File: src/rtl/mdr_mem_if.sv
// Memory data register with its own req/ack memory port: bus loads, byte/halfword/full
// reads and writes with lane steering, sign/zero extension, alignment check and ack timeout.
module mdr_mem_if #(
  parameter int DATA_W  = 32,
  parameter int TIMEOUT = 16,
  localparam int OFF_W  = $clog2(DATA_W / 8)
) (
  input  logic                  clock,
  input  logic                  reset,
  input  logic [DATA_W-1:0]     BusMuxOut,
  input  logic                  mdr_in,
  input  logic                  rd_start,
  input  logic                  wr_start,
  input  logic [1:0]            size,
  input  logic                  sign_ext,
  input  logic [OFF_W-1:0]      byte_off,
  output logic                  mem_req,
  output logic                  mem_we,
  output logic [DATA_W-1:0]     mem_wdata,
  output logic [DATA_W/8-1:0]   mem_be,
  input  logic [DATA_W-1:0]     mem_rdata,
  input  logic                  mem_ack,
  output logic [DATA_W-1:0]     Q,
  output logic                  busy,
  output logic                  done,
  output logic                  err
);

  localparam int NB = DATA_W / 8;
  localparam int CNT_W = (TIMEOUT > 1) ? $clog2(TIMEOUT) : 1;
  localparam logic [CNT_W-1:0] CNT_LAST = CNT_W'((TIMEOUT > 0) ? TIMEOUT - 1 : 0);

  typedef enum logic [1:0] {IDLE, RD, WR} state_t;

  state_t            state, state_next;
  logic [1:0]        size_lat, size_lat_next;
  logic              sext_lat, sext_lat_next;
  logic [OFF_W-1:0]  off_lat, off_lat_next;
  logic [CNT_W-1:0]  cnt, cnt_next;
  logic [DATA_W-1:0] q_next, wdata_next;
  logic [NB-1:0]     be_next;
  logic              req_next, we_next, busy_next, done_next, err_next;

  logic [DATA_W-1:0] byte_rep, half_rep, rd_shift, rd_ext;

  // Write data: the low byte / halfword of Q copied into every lane it can occupy.
  genvar gi;
  generate
    for (gi = 0; gi < NB; gi++) begin : g_lane
      assign byte_rep[gi*8 +: 8] = Q[7:0];
      assign half_rep[gi*8 +: 8] = Q[(gi%2)*8 +: 8];
    end
  endgenerate

  function automatic logic misaligned(input logic [1:0] sz, input logic [OFF_W-1:0] off);
    case (sz)
      2'b00:   return 1'b0;
      2'b01:   return off[0];
      default: return |off;
    endcase
  endfunction

  function automatic logic [NB-1:0] lane_mask(input logic [1:0] sz, input logic [OFF_W-1:0] off);
    case (sz)
      2'b00:   return NB'(1) << off;
      2'b01:   return NB'(3) << off;
      default: return '1;
    endcase
  endfunction

  // Read path uses the attributes latched at start, not the live inputs.
  assign rd_shift = mem_rdata >> {off_lat, 3'b000};

  always_comb begin
    case (size_lat)
      2'b00:   rd_ext = {{(DATA_W-8){sext_lat & rd_shift[7]}}, rd_shift[7:0]};
      2'b01:   rd_ext = {{(DATA_W-16){sext_lat & rd_shift[15]}}, rd_shift[15:0]};
      default: rd_ext = rd_shift;
    endcase
  end

  always_comb begin
    state_next    = state;
    size_lat_next = size_lat;
    sext_lat_next = sext_lat;
    off_lat_next  = off_lat;
    cnt_next      = cnt;
    q_next        = Q;
    req_next      = mem_req;
    we_next       = mem_we;
    wdata_next    = mem_wdata;
    be_next       = mem_be;
    busy_next     = busy;
    done_next     = 1'b0;
    err_next      = 1'b0;

    case (state)
      IDLE: begin
        if (rd_start || wr_start) begin
          if (misaligned(size, byte_off)) begin
            err_next = 1'b1;
          end else begin
            req_next  = 1'b1;
            busy_next = 1'b1;
            cnt_next  = '0;
            be_next   = lane_mask(size, byte_off);
            if (rd_start) begin
              we_next       = 1'b0;
              size_lat_next = size;
              sext_lat_next = sign_ext;
              off_lat_next  = byte_off;
              state_next    = RD;
            end else begin
              we_next = 1'b1;
              case (size)
                2'b00:   wdata_next = byte_rep;
                2'b01:   wdata_next = half_rep;
                default: wdata_next = Q;
              endcase
              state_next = WR;
            end
          end
        end else if (mdr_in) begin
          q_next = BusMuxOut;
        end
      end

      RD, WR: begin
        if (mem_ack) begin
          done_next  = 1'b1;
          req_next   = 1'b0;
          busy_next  = 1'b0;
          state_next = IDLE;
          if (state == RD) q_next = rd_ext;
        end else if ((TIMEOUT != 0) && (cnt == CNT_LAST)) begin
          err_next   = 1'b1;
          req_next   = 1'b0;
          busy_next  = 1'b0;
          state_next = IDLE;
        end else if (TIMEOUT != 0) begin
          cnt_next = cnt + 1'b1;
        end
      end

      default: state_next = IDLE;
    endcase
  end

  always_ff @(posedge clock or posedge reset) begin
    if (reset) begin
      state     <= IDLE;
      size_lat  <= '0;
      sext_lat  <= 1'b0;
      off_lat   <= '0;
      cnt       <= '0;
      Q         <= '0;
      mem_req   <= 1'b0;
      mem_we    <= 1'b0;
      mem_wdata <= '0;
      mem_be    <= '0;
      busy      <= 1'b0;
      done      <= 1'b0;
      err       <= 1'b0;
    end else begin
      state     <= state_next;
      size_lat  <= size_lat_next;
      sext_lat  <= sext_lat_next;
      off_lat   <= off_lat_next;
      cnt       <= cnt_next;
      Q         <= q_next;
      mem_req   <= req_next;
      mem_we    <= we_next;
      mem_wdata <= wdata_next;
      mem_be    <= be_next;
      busy      <= busy_next;
      done      <= done_next;
      err       <= err_next;
    end
  end

endmodule

File: config.mk
export PLATFORM = ihp-sg13g2
export DESIGN_NAME = mdr_mem_if
export DESIGN_NICKNAME = d
export VERILOG_FILES = /design/src/rtl/mdr_mem_if.sv
export SDC_FILE = /design/constraint.sdc
export NUM_CORES = 1
export LEC_CHECK = 0
export BUFFER_PORTS_ARGS = -buffer_cell sg13g2_buf_2
export CORE_MARGIN = 20
export CORE_UTILIZATION = 54
export DETAILED_ROUTE_END_ITERATION = 7
export PLACE_DENSITY = 0.92
export SLEW_MARGIN = 40
export SYNTH_ARGS = -nofsm -noshare
export SYNTH_HDL_FRONTEND = slang
export SYNTH_SLANG_ARGS = --single-unit
File: constraint.sdc
create_clock -name clock -period 2.5 [get_ports clock]
set_clock_uncertainty 0.1 [all_clocks]
set_input_delay 0.375 -clock clock [delete_from_list [all_inputs] [get_ports clock]]
set_output_delay 0.375 -clock clock [all_outputs]
set_load 0.05 [all_outputs]
# Yosys cells after proc, flatten, opt, wreduce, memory -nomap -nowiden
# Cells that the tools add are included.
[classes]
n_eq_ne = 14
mux = 35
reduce_logical = 14
addsub = 1
bitwise_logic = 4
n_shift = 3
[op_table]
columns = ["operator", "count"]
rows = [
  ["32-bit one-hot mux with 2 select lines", 3],
  ["32-bit 2-to-1 mux", 4],
  ["32-bit by 5-bit right shift with 32-bit output", 1],
  ["4-bit 2-to-1 mux", 4],
  ["2-bit != test, second input constant", 8],
  ["4-bit one-hot mux with 2 select lines", 2],
  ["1-bit 2-to-1 mux", 13],
  ["4-bit AND reduction", 3],
  ["2-bit 2-to-1 mux", 5],
  ["5-bit AND reduction", 2],
  ["2-bit by 1-bit == test with 1-bit output, second input constant", 3],
  ["2-bit logical NOT", 3],
  ["1-bit one-hot mux with 2 select lines", 3],
  ["3-bit AND reduction", 2],
  ["4-bit by 1-bit adder with 4-bit output, second input constant", 1],
  ["4-bit == test, second input constant", 1],
  ["2-bit one-hot mux with 2 select lines", 1],
  ["2-bit OR reduction", 2],
  ["1-bit by 2-bit left shift with 4-bit output, first input constant", 1],
  ["2-bit by 2-bit left shift with 4-bit output, first input constant", 1],
  ["3-bit != test, second input constant", 1],
  ["1-bit AND", 2],
  ["2-bit == test, second input constant", 1],
  ["1-bit NOT", 2],
  ["other kinds (2)", 2],
]
[totals]
out_inout_bits = 73
elab_cells = 83
reg_bits = 83

# Depth between registers and ports, before layout
# Gate-level depths: netlist (run 1).
[depth]
ltp_word = 7
ltp_mapped = 8
depth_no_buf = 4

# Worst setup path before layout (run 1)
# Ideal clock, no wire load.
[synth_timing]
path_kind = "input-to-reg"
startpoint = "input port byte_off[0]"
endpoint = "register mem_wdata[5]"
stages = 8
setup_ns = 0.124
arrival_ns = 1.206
slack_ns = 1.070
path_cell_list = "buf_16 -> o21ai_1 -> nand4_1 -> buf_4 -> nor2_2 -> buf_8 -> buf_16 -> mux2_1"
[synth_between]
elab_chain_len = 6
[synth_rtl]
columns = ["item", "line", "rtl"]
rows = [
  ["start: declaration", "16", "input logic [OFF_W-1:0] byte_off,"],
  ["2-bit OR reduction", "59", "default: return |off;"],
  ["1-bit one-hot mux with 2 select lines *", "56", "case (sz)"],
  ["1-bit 2-to-1 mux *", "99", "if (rd_start || wr_start) begin"],
  ["1-bit 2-to-1 mux *", "97", "case (state)"],
  ["1-bit NOT (no source line) *", "-", ""],
  ["4-bit AND reduction (no source line) *", "-", ""],
  ["end signal: assignment", "173", "mem_wdata <= wdata_next;"],
  ["end: declaration", "19", "output logic [DATA_W-1:0] mem_wdata,"],
]
# Every way passes the cells marked *; elsewhere a longest branch is shown, timed or not. The select of a mux whose other input is x is not followed.
# A chain may end at the register's enable or synchronous reset.

# Worst setup path after layout (run 1)
[layout_timing]
startpoint = "register state[0]"
endpoint = "register mem_wdata[10]"
[layout_between]
elab_chain_len = 2
[layout_rtl]
columns = ["item", "line", "rtl"]
rows = [
  ["start: declaration", "35", "state_t state, state_next;"],
  ["start signal: assignment", "165", "state <= state_next;"],
  ["2-bit logical NOT", "97", ""],
  ["4-bit AND reduction (no source line)", "-", ""],
]
# No other way between the ends.

==> metrics.md, run 1 <==
| Metric | Value |
|---|---|
| Most frequent cells in the layout | `149 x buf_2, 86 x mux2_1, 83 x dfrbpq_1` |
| Number of global-route vias before repair | `4479` |
| Worst-Margin Slew | `0.5937 ns` |
| Hold Path Class | `in -> reg` |
| Most common cell after layout, fill and taps aside | `buf_2` |
| Share of cells above drive strength 1 | `26.43%` |
| Setup crit end kind | `flip-flop` |
| Share of power burned in registers | `approximately 47%` |
| Post-synthesis instance total | `between 400 and 500` |
| Initial Util | `between 50% and 60%` |
| # Taps | `0` |
| Ys Warns | `1` |
| Routed WL per cell | `34.25 µm` |
| Min Tclk post-route | `~1.9 ns` |
| GR Util Metal4 | `0.5867%` |
| Initial drt markers | `255` |
| Fin crit share | `75.09%` |
| Critical path class | `reg -> reg` |
| Reg clk slew, reported paths | `around 0.04 ns` |
| CTS Root Buffer Type | `buf_4` |
| Die Y | `165.7 µm` |
| CTS resizes | `0` |
| Syn-to-layout area delta | `19.72%` |
| CP endpoint | `mem_wdata[10]` |
| First-pass GRT wire length | `~33000 µm` |
| Placed cells | `roughly 600` |
| Worst Setup SP | `state[0]` |
| Run status | `finished, violations left` |
| Syn Nets | `533` |
| Finished Layout Cells | `between 600 and 700` |
| Net Switching | `2.355 mW` |
| Die W | `165.7 µm` |
| Layout net count | `711` |
| Cts-stage hold buffer count | `0` |
| GRT overflow | `0` |
| Logic pwr share | `40.1%` |
| Largest net degree at the start of global routing | `17` |
| Mean Syn Cell Area | `18.62 µm²` |
| Ports | `roughly 150` |
| Worst setup SP type | `flip-flop` |
| Routed vias/inst | `just under 7` |
| #FFs+latches synth | `83` |
| Final Hold Viols | `0` |
| Die ar. | `between 20000 and 30000 µm²` |
| Remaining DRCs | `0` |
| Row count | `32` |
| Worst skew pair latency | `between 0.3 and 0.4 ns` |
| Antenna cell count | `0` |
| Clk pwr share | `13.3%` |
| Max-slew headroom | `about 76%` |
| TritonCTS Buffers | `17` |
| Flop-to-flop setup slack | `approximately 0.62 ns` |
| Pins over their slew limit | `0` |
| Initial antenna violation count | `0` |
| Pins over their fanout limit | `1` |
| Clock sink total | `between 80 and 90` |
| Max Clk Rate | `approximately 0.53 GHz` |
| Final wirelength | `22160 µm` |
| Peak fanout along the critical path | `8` |
| Total of max-cap violations | `0` |
| All-Layer GR Usage | `a little over a tenth` |
| Most used flip-flop cell after synthesis | `dfrbpq_1` |
| H-tree levels | `4` |
| R2r worst-path depth | `6` |
| # port buffers | `147` |
| CP arrival | `approximately 2 ns` |
| Failing checks | `fanout limit` |
| Worst flop-to-flop path startpoint | `state[0]` |
| Routability cong. | `0.5956` |
| Int Pwr | `around 4.0 mW` |
| Core Region | `15150 µm²` |
| Metal3 GRT Util | `16.99%` |
| Final setup fails | `0` |
| Switching Fraction | `37.04%` |
| Count of cell types in the netlist | `31` |
| Fillers | `between 700 and 800` |
| CTS tree | `built` |
| Top Usage Layer GRT | `Metal2` |
| Via count | `4444` |
| Final TNS setup | `0 ns` |
| PwrDens | `around 620 nW/µm²` |
| RR Endpoint | `mem_wdata[10]` |
| Pre-antenna DRT Iters | `4` |
| Leak pwr | `383.3 nW` |
| Setup bufs post-CTS | `0` |
| Sequential fraction of the synthesis area | `47.67%` |
| Synthesized area | `~8500 µm²` |
| Worst vdd ir | `0.008201 V` |
| Worst path required time | `2.62 ns` |
| Detail Route Antenna Nets | `0` |
| Unrepaired setup endpoints after global routing | `false` |
| GR Util Metal2 | `26.37%` |
| Dpl hpwl | `about 18000 µm` |
| Worst Hold Slack | `roughly 0.13 ns` |
| Deepest clock path buffer count | `2` |
[state kept, by name (all words and copies together) (netlist names)]
register   flops
Q             32
mem_wdata     32
cnt            4
mem_be         4
off_lat        2
size_lat       2
state          2
busy           1
done           1
err            1
mem_we         1
sext_lat       1
[power by group through the flow]
| stage | combinational (mW) | clock, mW | sequential, mW |
|---|---|---|---|
| global placement | 2.48 | 0 | 2.95 |
| floorplan | 0.959 | 0 | 3.73 |
| CTS | 2.55 | 0.858 | 2.96 |
| detailed placement | 2.53 | 0 | 2.97 |
| global route | 2.68 | 0.909 | 3.01 |
| finish | 2.55 | 0.848 | 2.96 |
[cell families (layout without fill, tap and decap cells)]
family	after synthesis	after routing	synth area share, %
compound gates	108	108	13.59
xor+xnor	2	2	0.3404
buf+inv	76	265	8.297
flops	83	83	47.67
mux	87	87	18.74
simple gates	102	102	11.36
[stage by stage]
stage | power [mW] | worst slack, ns | utilization [%] | area [µm²]
2_1_floorplan | 4.691 | 0.3791 | - | 8529
3_3_place_gp | 5.420 | 0.4582 | 64.33 | 9749
3_5_place_dp | 5.503 | 0.3415 | 64.33 | 9749
4_1_cts | 6.366 | 0.6663 | 67.39 | 10210
5_1_grt | 6.601 | 0.4567 | 67.39 | 10210
6_report | 6.357 | 0.6227 | 67.39 | 10210
[cell type report]
| class | instances | area (µm²) | share of cell area (%) |
|---|---|---|---|
| Clock buffer | 17 | 391.9 | 3.838 |
| Timing Repair Buffer | 204 | 1758 | 17.22 |
| Sequential cell | 83 | 4066 | 39.82 |
| Multi-Input combinational cell | 299 | 3756 | 36.78 |
| Inverter | 31 | 168.7 | 1.652 |
| Clock inverter | 13 | 70.76 | 0.6930 |
[worst min path at each step]
stage / slack [ns] / start / endpoint / cells past startpoint
3_5_place_dp: 0.20 / mem_be[0] / mem_be[0] / 1
5_1_grt: 0.10 / sign_ext / sext_lat / 2
6_report: 0.13 / sign_ext / sext_lat / 2
2_1_floorplan: 0.20 / cnt[3] / err / 2
4_1_cts: 0.12 / sign_ext / sext_lat / 2
3_3_place_gp: 0.20 / mem_be[0] / mem_be[0] / 1
[synth_stat cells, types with 2 or more instances]
cell type  instances  area [µm²]
nand3_1            6       54.43
a221oi_1          24       348.4
inv_1             31       168.7
a22oi_1           17       184.4
and4_1             2       29.03
nor2b_1            6       54.43
nor3_1             2       18.14
mux2_1            86        1560
or4_1              2       29.03
a21oi_1           27       244.9
dfrbpq_1          83        4066
o21ai_1           35       317.5
and2_1             6       54.43
buf_16             4       181.4
buf_2             16       145.2
nand2_1           18       130.6
nand2b_1           2       18.14
or2_1             11       99.79
nor2_2             3       32.66
a21o_1             5       63.50
nor4_1            24       261.3
buf_1             22       159.7
nor2_1            10       72.58
nand4_1            7       76.20
buf_4              2       29.03
and3_1             2       25.40
[routing by layer]
metal	up-vias	wire (µm)
Metal5	-	167
Metal4	11	1322
Metal3	230	9966
Metal2	2094	10710
Metal1	2109	-
[critical path, stage by stage (launching register included)]
cell and delay (ns):
dfrbpq_1 0.23, nor2_2 0.15, nand4_1 0.38, nor2_2 0.30, buf_1 0.15, buf_1 0.23, mux2_1 0.22
No activity file was read; power rests on OpenSTA's default activity.
==> run 2: changes to the inputs <==
Clock period 2.5 ns to 1.9 ns, I/O delays scaled along.
==> run 2 against run 1 <==
  * The run still ends with fanout limit unresolved
  * Critical endpoint is now Q[22]
  * Wire length up 0.63%
  * Critical path depth up 1
  * First-iteration DRC count up 49%
  * Utilization up 0.49 points
  * Final cell count up 0.62%
  * Critical path type unchanged
==> metrics.md, run 2 (synthesis gave the netlist of run 1 again) <==
| Metric | Value |
|---|---|
| Flop-to-flop setup slack | `0.36 ns (-0.26 ns)` |
| Critical path class | `reg -> reg` |
| Pre-antenna DRT Iters | `5 (+1)` |
| Top flop regs | `Q x32, mem_wdata x32` |
| Largest net degree at the start of global routing | `17 (unchanged)` |
| R2r worst-path depth | `7 (+1)` |
| Initial drt markers | `380 (+49%)` |
| Detail Route Antenna Nets | `0 (unchanged)` |
| Unrepaired setup endpoints after global routing | `false` |
| Max Clk Rate | `0.6492 GHz (+22%)` |
| Final TNS setup | `0 ns (unchanged)` |
| Pins over their slew limit | `0 (unchanged)` |
| CP arrival | `1.64 ns (-0.36 ns)` |
| H-tree levels | `4 (unchanged)` |
| Leak pwr | `387.6 nW (+1.1%)` |
| RR Endpoint | `Q[22]` |
| Worst path required time | `2.00 ns (-0.62 ns)` |
| Initial antenna violation count | `0 (unchanged)` |
| Routability cong. | `0.6048 (+1.5%)` |
| Antenna cell count | `0 (unchanged)` |
| Total of max-cap violations | `0 (unchanged)` |
| Routed vias/inst | `6.837 (-0.46%)` |
| Setup crit end kind | `flip-flop` |
| Final Hold Viols | `0 (unchanged)` |
| Placed inst area | `9823 µm² (+0.76%)` |
| Ports | `148 (unchanged)` |
| Peak fanout along the critical path | `8 (unchanged)` |
| Hold path depth | `2 (unchanged)` |
| Layout net count | `715 (+0.56%)` |
| Worst skew pair latency | `0.34 ns (about the same)` |
| # Taps | `0 (unchanged)` |
| Routed WL per cell | `34.25 µm (about the same)` |
| Via count | `4451 (+0.16%)` |
| Clock sink total | `83 (unchanged)` |
| GRT overflow | `0 (unchanged)` |
| Most common cell after layout, fill and taps aside | `buf_2` |
| Reg clk slew, reported paths | `0.04 ns (about the same)` |
| Hold Path Class | `in -> reg` |
| Worst setup SP type | `flip-flop` |
| Cts-stage hold buffer count | `0 (unchanged)` |
| Share of cells above drive strength 1 | `26.88% (+0.45 points)` |
| Worst-Margin Slew | `0.3618 ns (-0.2319 ns)` |
| Dpl hpwl | `18150 µm (+1.1%)` |
| Row count | `32 (unchanged)` |
| CTS Root Buffer Type | `buf_4` |
| CTS tree | `built` |
| Min Tclk post-route | `1.540 ns (-0.3370 ns)` |
| Core Region | `15150 µm² (unchanged)` |
| PwrDens | `815.0 nW/µm² (+31%)` |
| WHS Endpoint | `sext_lat` |
| Post-route design area | `10290 µm² (+0.73%)` |
| Final wirelength | `22300 µm (+0.63%)` |
| Syn-to-layout area delta | `20.59%` |
| Die ar. | `27450 µm² (unchanged)` |
| Die Y | `165.7 µm (unchanged)` |
| Tot Pwr | `8.383 mW (+32%)` |
| Most frequent cells in the layout | `150 x buf_2, 86 x mux2_1, 83 x dfrbpq_1` |
| TritonCTS Buffers | `17 (unchanged)` |
| Run status | `finished, violations left` |
| Fin crit share | `81.07% (+6.0 points)` |
| All-Layer GR Usage | `10.77% (+0.021 points)` |
| Remaining DRCs | `0 (unchanged)` |
| Die W | `165.7 µm (unchanged)` |
| Deepest clock path buffer count | `2 (unchanged)` |
| Pins over their fanout limit | `1 (unchanged)` |
| Initial Util | `56.29% (unchanged)` |
| Fillers | `659 (-6.4%)` |
| Final setup fails | `0 (unchanged)` |
| Number of global-route vias before repair | `4376 (-2.3%)` |
| Worst hold start | `sign_ext` |
| # port buffers | `147 (unchanged)` |
| First-pass GRT wire length | `32980 µm (-0.37%)` |
| Setup bufs post-CTS | `0 (unchanged)` |
| Worst vdd ir | `0.01652 V (+100%)` |
| Max-slew headroom | `85.57% (+9.2 points)` |
| Failing checks | `fanout limit` |
| Worst flop-to-flop path startpoint | `state[0]` |
| CTS resizes | `0 (unchanged)` |
## run 2: where the power goes
| group | total [mW] | internal, mW | switching [mW] |
|---|---|---|---|
| Combinational | 3.36 | 1.19 | 2.17 |
| Clock | 1.13 | 0.656 | 0.474 |
| Sequential | 3.89 | 3.43 | 0.460 |
| Total | 8.38 | 5.28 | 3.11 |
## run 2: routing by layer
metal   track usage (%)  part of all wire (%)  wire, µm  vias up
Metal3            17.08                    45     10060      258
Metal5                0                  0.39        87        -
Metal1                -                     -         -     2120
Metal4           0.3585                   6.2      1373       10
Metal2            26.83                    48     10780     2063
## run 2: worst max-delay path by stage
stage / start / end / slack, ns / cells after the start
CTS: state[0] / Q[22] / 0.38 / 7
floorplan: byte_off[0] / mem_wdata[5] / 0.56 / 8
finish: state[0] / Q[22] / 0.36 / 7
global route: state[0] / Q[22] / 0.25 / 7
detailed placement: byte_off[0] / mem_wdata[30] / 0.28 / 6
global placement: byte_off[0] / mem_wdata[7] / 0.35 / 6
## run 2: layout make-up
| class | count | area, µm² | share of cell area (%) |
|---|---|---|---|
| sequential | 83 | 4066 | 39.53 |
| multi-input combinational | 299 | 3756 | 36.51 |
| inverter | 31 | 170.6 | 1.658 |
| clock inverter | 13 | 70.76 | 0.6880 |
| timing repair buffer | 208 | 1831 | 17.80 |
| clock buffer | 17 | 391.9 | 3.810 |
## run 2: worst max-delay path, cell delays in order (launching register included)
cell      delay, ns
dfrbpq_1       0.30
buf_1          0.20
nand2b_1       0.12
or2_1          0.15
buf_1          0.13
buf_1          0.15
a21oi_1        0.14
a221oi_1       0.12
## run 2: per-stage QoR
step	worst slack, ns	std cells	util [%]	hold slack, ns
6_report	0.3597	651	67.88	0.03525
5_1_grt	0.2498	651	67.88	0.0009121
4_1_cts	0.3783	651	67.88	0.02658
3_5_place_dp	0.2840	621	64.82	0.2042
3_3_place_gp	0.3539	621	64.82	0.1998
2_1_floorplan	0.5595	458	-	0.1951
==> run 3: changes to the inputs <==
Settings changed: ABC_AREA from default to 1.
Clock period 1.9 ns to 1.6 ns, I/O delays scaled along.
==> run 3 against run 2 <==
  * The flow still finishes with violations (fanout limit)
  * Design area is 3.6% higher
  * Synthesized area grew 1.1%
  * Register-to-register slack worse by 0.23 ns
  * Die area grew 0.83%
  * Sequential share of layout area fell by 1.4 points
  * Largest power group unchanged
==> metrics.md, run 3 <==
| Metric | Value |
|---|---|
| Antenna cell count | `0 (unchanged)` |
| Die Y | `166.4 µm (+0.42%)` |
| Initial antenna violation count | `0 (unchanged)` |
| Top cell type by total area after synthesis | `dfrbpq_1` |
| # Taps | `0 (unchanged)` |
| H-tree levels | `4 (unchanged)` |
| Worst-Margin Slew | `0.2846 ns (-0.07724 ns)` |
| Most used flip-flop cell after synthesis | `dfrbpq_1` |
| Remaining DRCs | `0 (unchanged)` |
| Most numerous cell in the Yosys netlist | `nand2_1` |
| Largest family of logic cells by synthesized area | `simple AND/OR/NAND/NOR gates` |
| Via count | `5150 (+16%)` |
| Most frequent cells in the layout | `197 x nand2_1, 154 x buf_2, 98 x nor2_1` |
| CP arrival | `1.56 ns (-0.08 ns)` |
| CTS tree | `built` |
| Hold Path Class | `in -> reg` |
| Initial Util | `56.69% (+0.41 points)` |
| Final TNS setup | `0 ns (unchanged)` |
| Fin crit share | `91.90%` |
| Worst path required time | `1.69 ns (-0.31 ns)` |
| Die W | `166.4 µm (+0.42%)` |
| Simple-gate portion of the synthesized area | `32.74% (+21 points)` |
| Fraction of synthesized area in multiplexers | `0.6312% (-18 points)` |
| Peak fanout along the critical path | `7 (-1)` |
| Synth top cells by count | `197 x nand2_1, 98 x nor2_1, 83 x dfrbpq_1, 60 x o21ai_1, 56 x nand3_1` |
| Detail Route Antenna Nets | `0 (unchanged)` |
| Syn Nets | `725 (+36%)` |
| Syn-to-layout area delta | `23.59%` |
| Final wirelength | `22660 µm (+1.6%)` |
| Routability cong. | `0.5777 (-4.5%)` |
| Dpl hpwl | `18800 µm (+3.6%)` |
| CTS Root Buffer Type | `buf_4` |
| Mean Syn Cell Area | `13.27 µm² (-29%)` |
| All-Layer GR Usage | `10.74% (-0.029 points)` |
| #FFs+latches synth | `83 (unchanged)` |
| Most common cell after layout, fill and taps aside | `nand2_1` |
| Run status | `finished, violations left` |
| Total of max-cap violations | `0 (unchanged)` |
| Layout net count | `929 (+30%)` |
| Share of cells above drive strength 1 | `20.58% (-6.3 points)` |
| Failing checks | `fanout limit` |
| Worst skew pair latency | `0.33 ns (about the same)` |
| Min Tclk post-route | `1.470 ns` |
| Initial drt markers | `372 (-2.1%)` |
| Worst setup SP type | `primary input` |
| Ys Warns | `1 (unchanged)` |
| Xor/xnor share of the synthesized area | `0.1683% (-0.17 points)` |
| Max Clk Rate | `0.6801 GHz` |
| Post-synthesis instance total | `650 (+42%)` |
| TritonCTS Buffers | `17 (unchanged)` |
| Routed WL per cell | `26.20 µm (-24%)` |
| CTS resizes | `0 (unchanged)` |
| Deepest clock path buffer count | `2 (unchanged)` |
| Final core occ | `70.06% (+2.2 points)` |
| Sequential fraction of the synthesis area | `47.15% (-0.53 points)` |
| # port buffers | `147 (unchanged)` |
| Ports | `148 (unchanged)` |
| Critical path class | `in -> reg` |
| Top flop regs | `Q x32, mem_wdata x32` |
| Worst vdd ir | `0.02382 V (+44%)` |
| Core Region | `15210 µm² (+0.38%)` |
| Pins over their fanout limit | `1 (unchanged)` |
| Max-slew headroom | `88.65% (+3.1 points)` |
| Pre-antenna DRT Iters | `5 (unchanged)` |
| Setup bufs post-CTS | `0 (unchanged)` |
| Largest net degree at the start of global routing | `17 (unchanged)` |
| Setup crit end kind | `flip-flop` |
| Compound-Gate Fraction of Synth Area | `12.50% (-1.1 points)` |
| PwrDens | `936.8 nW/µm² (+15%)` |
| Top cell type's share of synthesized area | `47.15% (-0.53 points)` |
| GRT overflow | `0 (unchanged)` |
| Top cells by area, synth | `dfrbpq_1 47%, nand2_1 17%, nor2_1 8.2%` |
| Die ar. | `27680 µm² (+0.83%)` |
| Synthesized area | `8624 µm² (+1.1%)` |
| Row count | `32 (unchanged)` |
| Number of global-route vias before repair | `4883 (+12%)` |
| Count of cell types in the netlist | `18 (-42%)` |
| Final Hold Viols | `0 (unchanged)` |
| Clock sink total | `83 (unchanged)` |
| Final setup fails | `0 (unchanged)` |
| Pins over their slew limit | `0 (unchanged)` |
| Leak pwr | `351.1 nW (-9.4%)` |
| Routed vias/inst | `5.954 (-13%)` |
| Unrepaired setup endpoints after global routing | `false` |
| Reg clk slew, reported paths | `0.03 ns (about the same)` |
| First-pass GRT wire length | `33590 µm (+1.9%)` |
[run 3: cell count changes after synthesis, moves of 19 or more]
cell / before / now
nand3_1: 6 / 56
nand2_1: 18 / 197
a21oi_1: 27 / 46
nor2_1: 10 / 98
o21ai_1: 35 / 60
mux2_1: 86 / 3
nor4_1: 24 / 0
[run 3: cell type report]
type | count | area (µm²)
fill | 742 | 4554
clock inverter | 13 | 70.76
clock buffer | 17 | 391.9
sequential | 83 | 4066
multi-input combinational | 487 | 3970
inverter | 37 | 206.8
timing repair buffer | 228 | 1952
[run 3: logic make-up after synthesis]
group                     Yosys count
muxes                               3
DFF                                83
AOI/OAI and AO/OA                 114
xor gates and xnor gates            1
buffers and inverters              80
and+or+nand+nor                   369
[run 3: critical path, cell delays in order]
cell and delay [ns]:
dlygate4sd3_1 0.36, buf_2 0.08, inv_2 0.04, nor2_1 0.06
nand2_1 0.06, nand2_1 0.10, nor2_2 0.08, nand2b_2 0.11
buf_2 0.14, buf_1 0.13, o21ai_1 0.14
[run 3: final timing paths]
| kind | start | endpoint | slack [ns] | cells after the start |
|---|---|---|---|---|
| hold / removal | size[1] | mem_be[0] | 0.05 | 3 |
| setup / recovery | size[0] | mem_wdata[28] | 0.13 | 11 |
| min in group asynchronous | reset | Q[17] | 0.08 | 2 |
| setup reg to reg | state[0] | Q[27] | 0.13 | 9 |
| max in group asynchronous | reset | Q[10] | 0.88 | 4 |
| hold reg to reg | mem_wdata[18] | mem_wdata[18] | 0.19 | 2 |
[run 3: per-stage QoR]
stage	hold WS (ns)	cell area, µm²	std cells	total power, mW	setup WS (ns)
after floorplan	0.1795	8626	650	7.230	0.3291
after global placement	0.1788	10160	833	8.472	0.2499
after detailed placement	0.1814	10160	833	8.622	0.1716
after CTS	0.02618	10660	865	9.988	0.1635
after global routing	0.03909	10660	865	10.44	0.01425
final	0.05113	10660	865	9.985	0.1296
[run 3: timing repair]
item / 4_1_cts / 5_1_grt
setup endpoints to repair: 0 / 0
hold endpoints to repair: 2 / 0
hold buffers: 2 / 0
[run 3: routing by layer]
layer	wire length [µm]	vias to the layer above	GRT usage, %
Metal5	16	-	0
Metal4	1669	4	0.6634
Metal1	-	2576	-
Metal2	11240	2319	27.41
Metal3	9733	251	16.27
[run 3: power breakdown]
part | internal (mW) | switching, mW | total (mW)
logic | 1.21 | 2.96 | 4.16
registers | 4.03 | 0.454 | 4.48
clock network | 0.778 | 0.559 | 1.34
total | 6.02 | 3.97 | 9.98
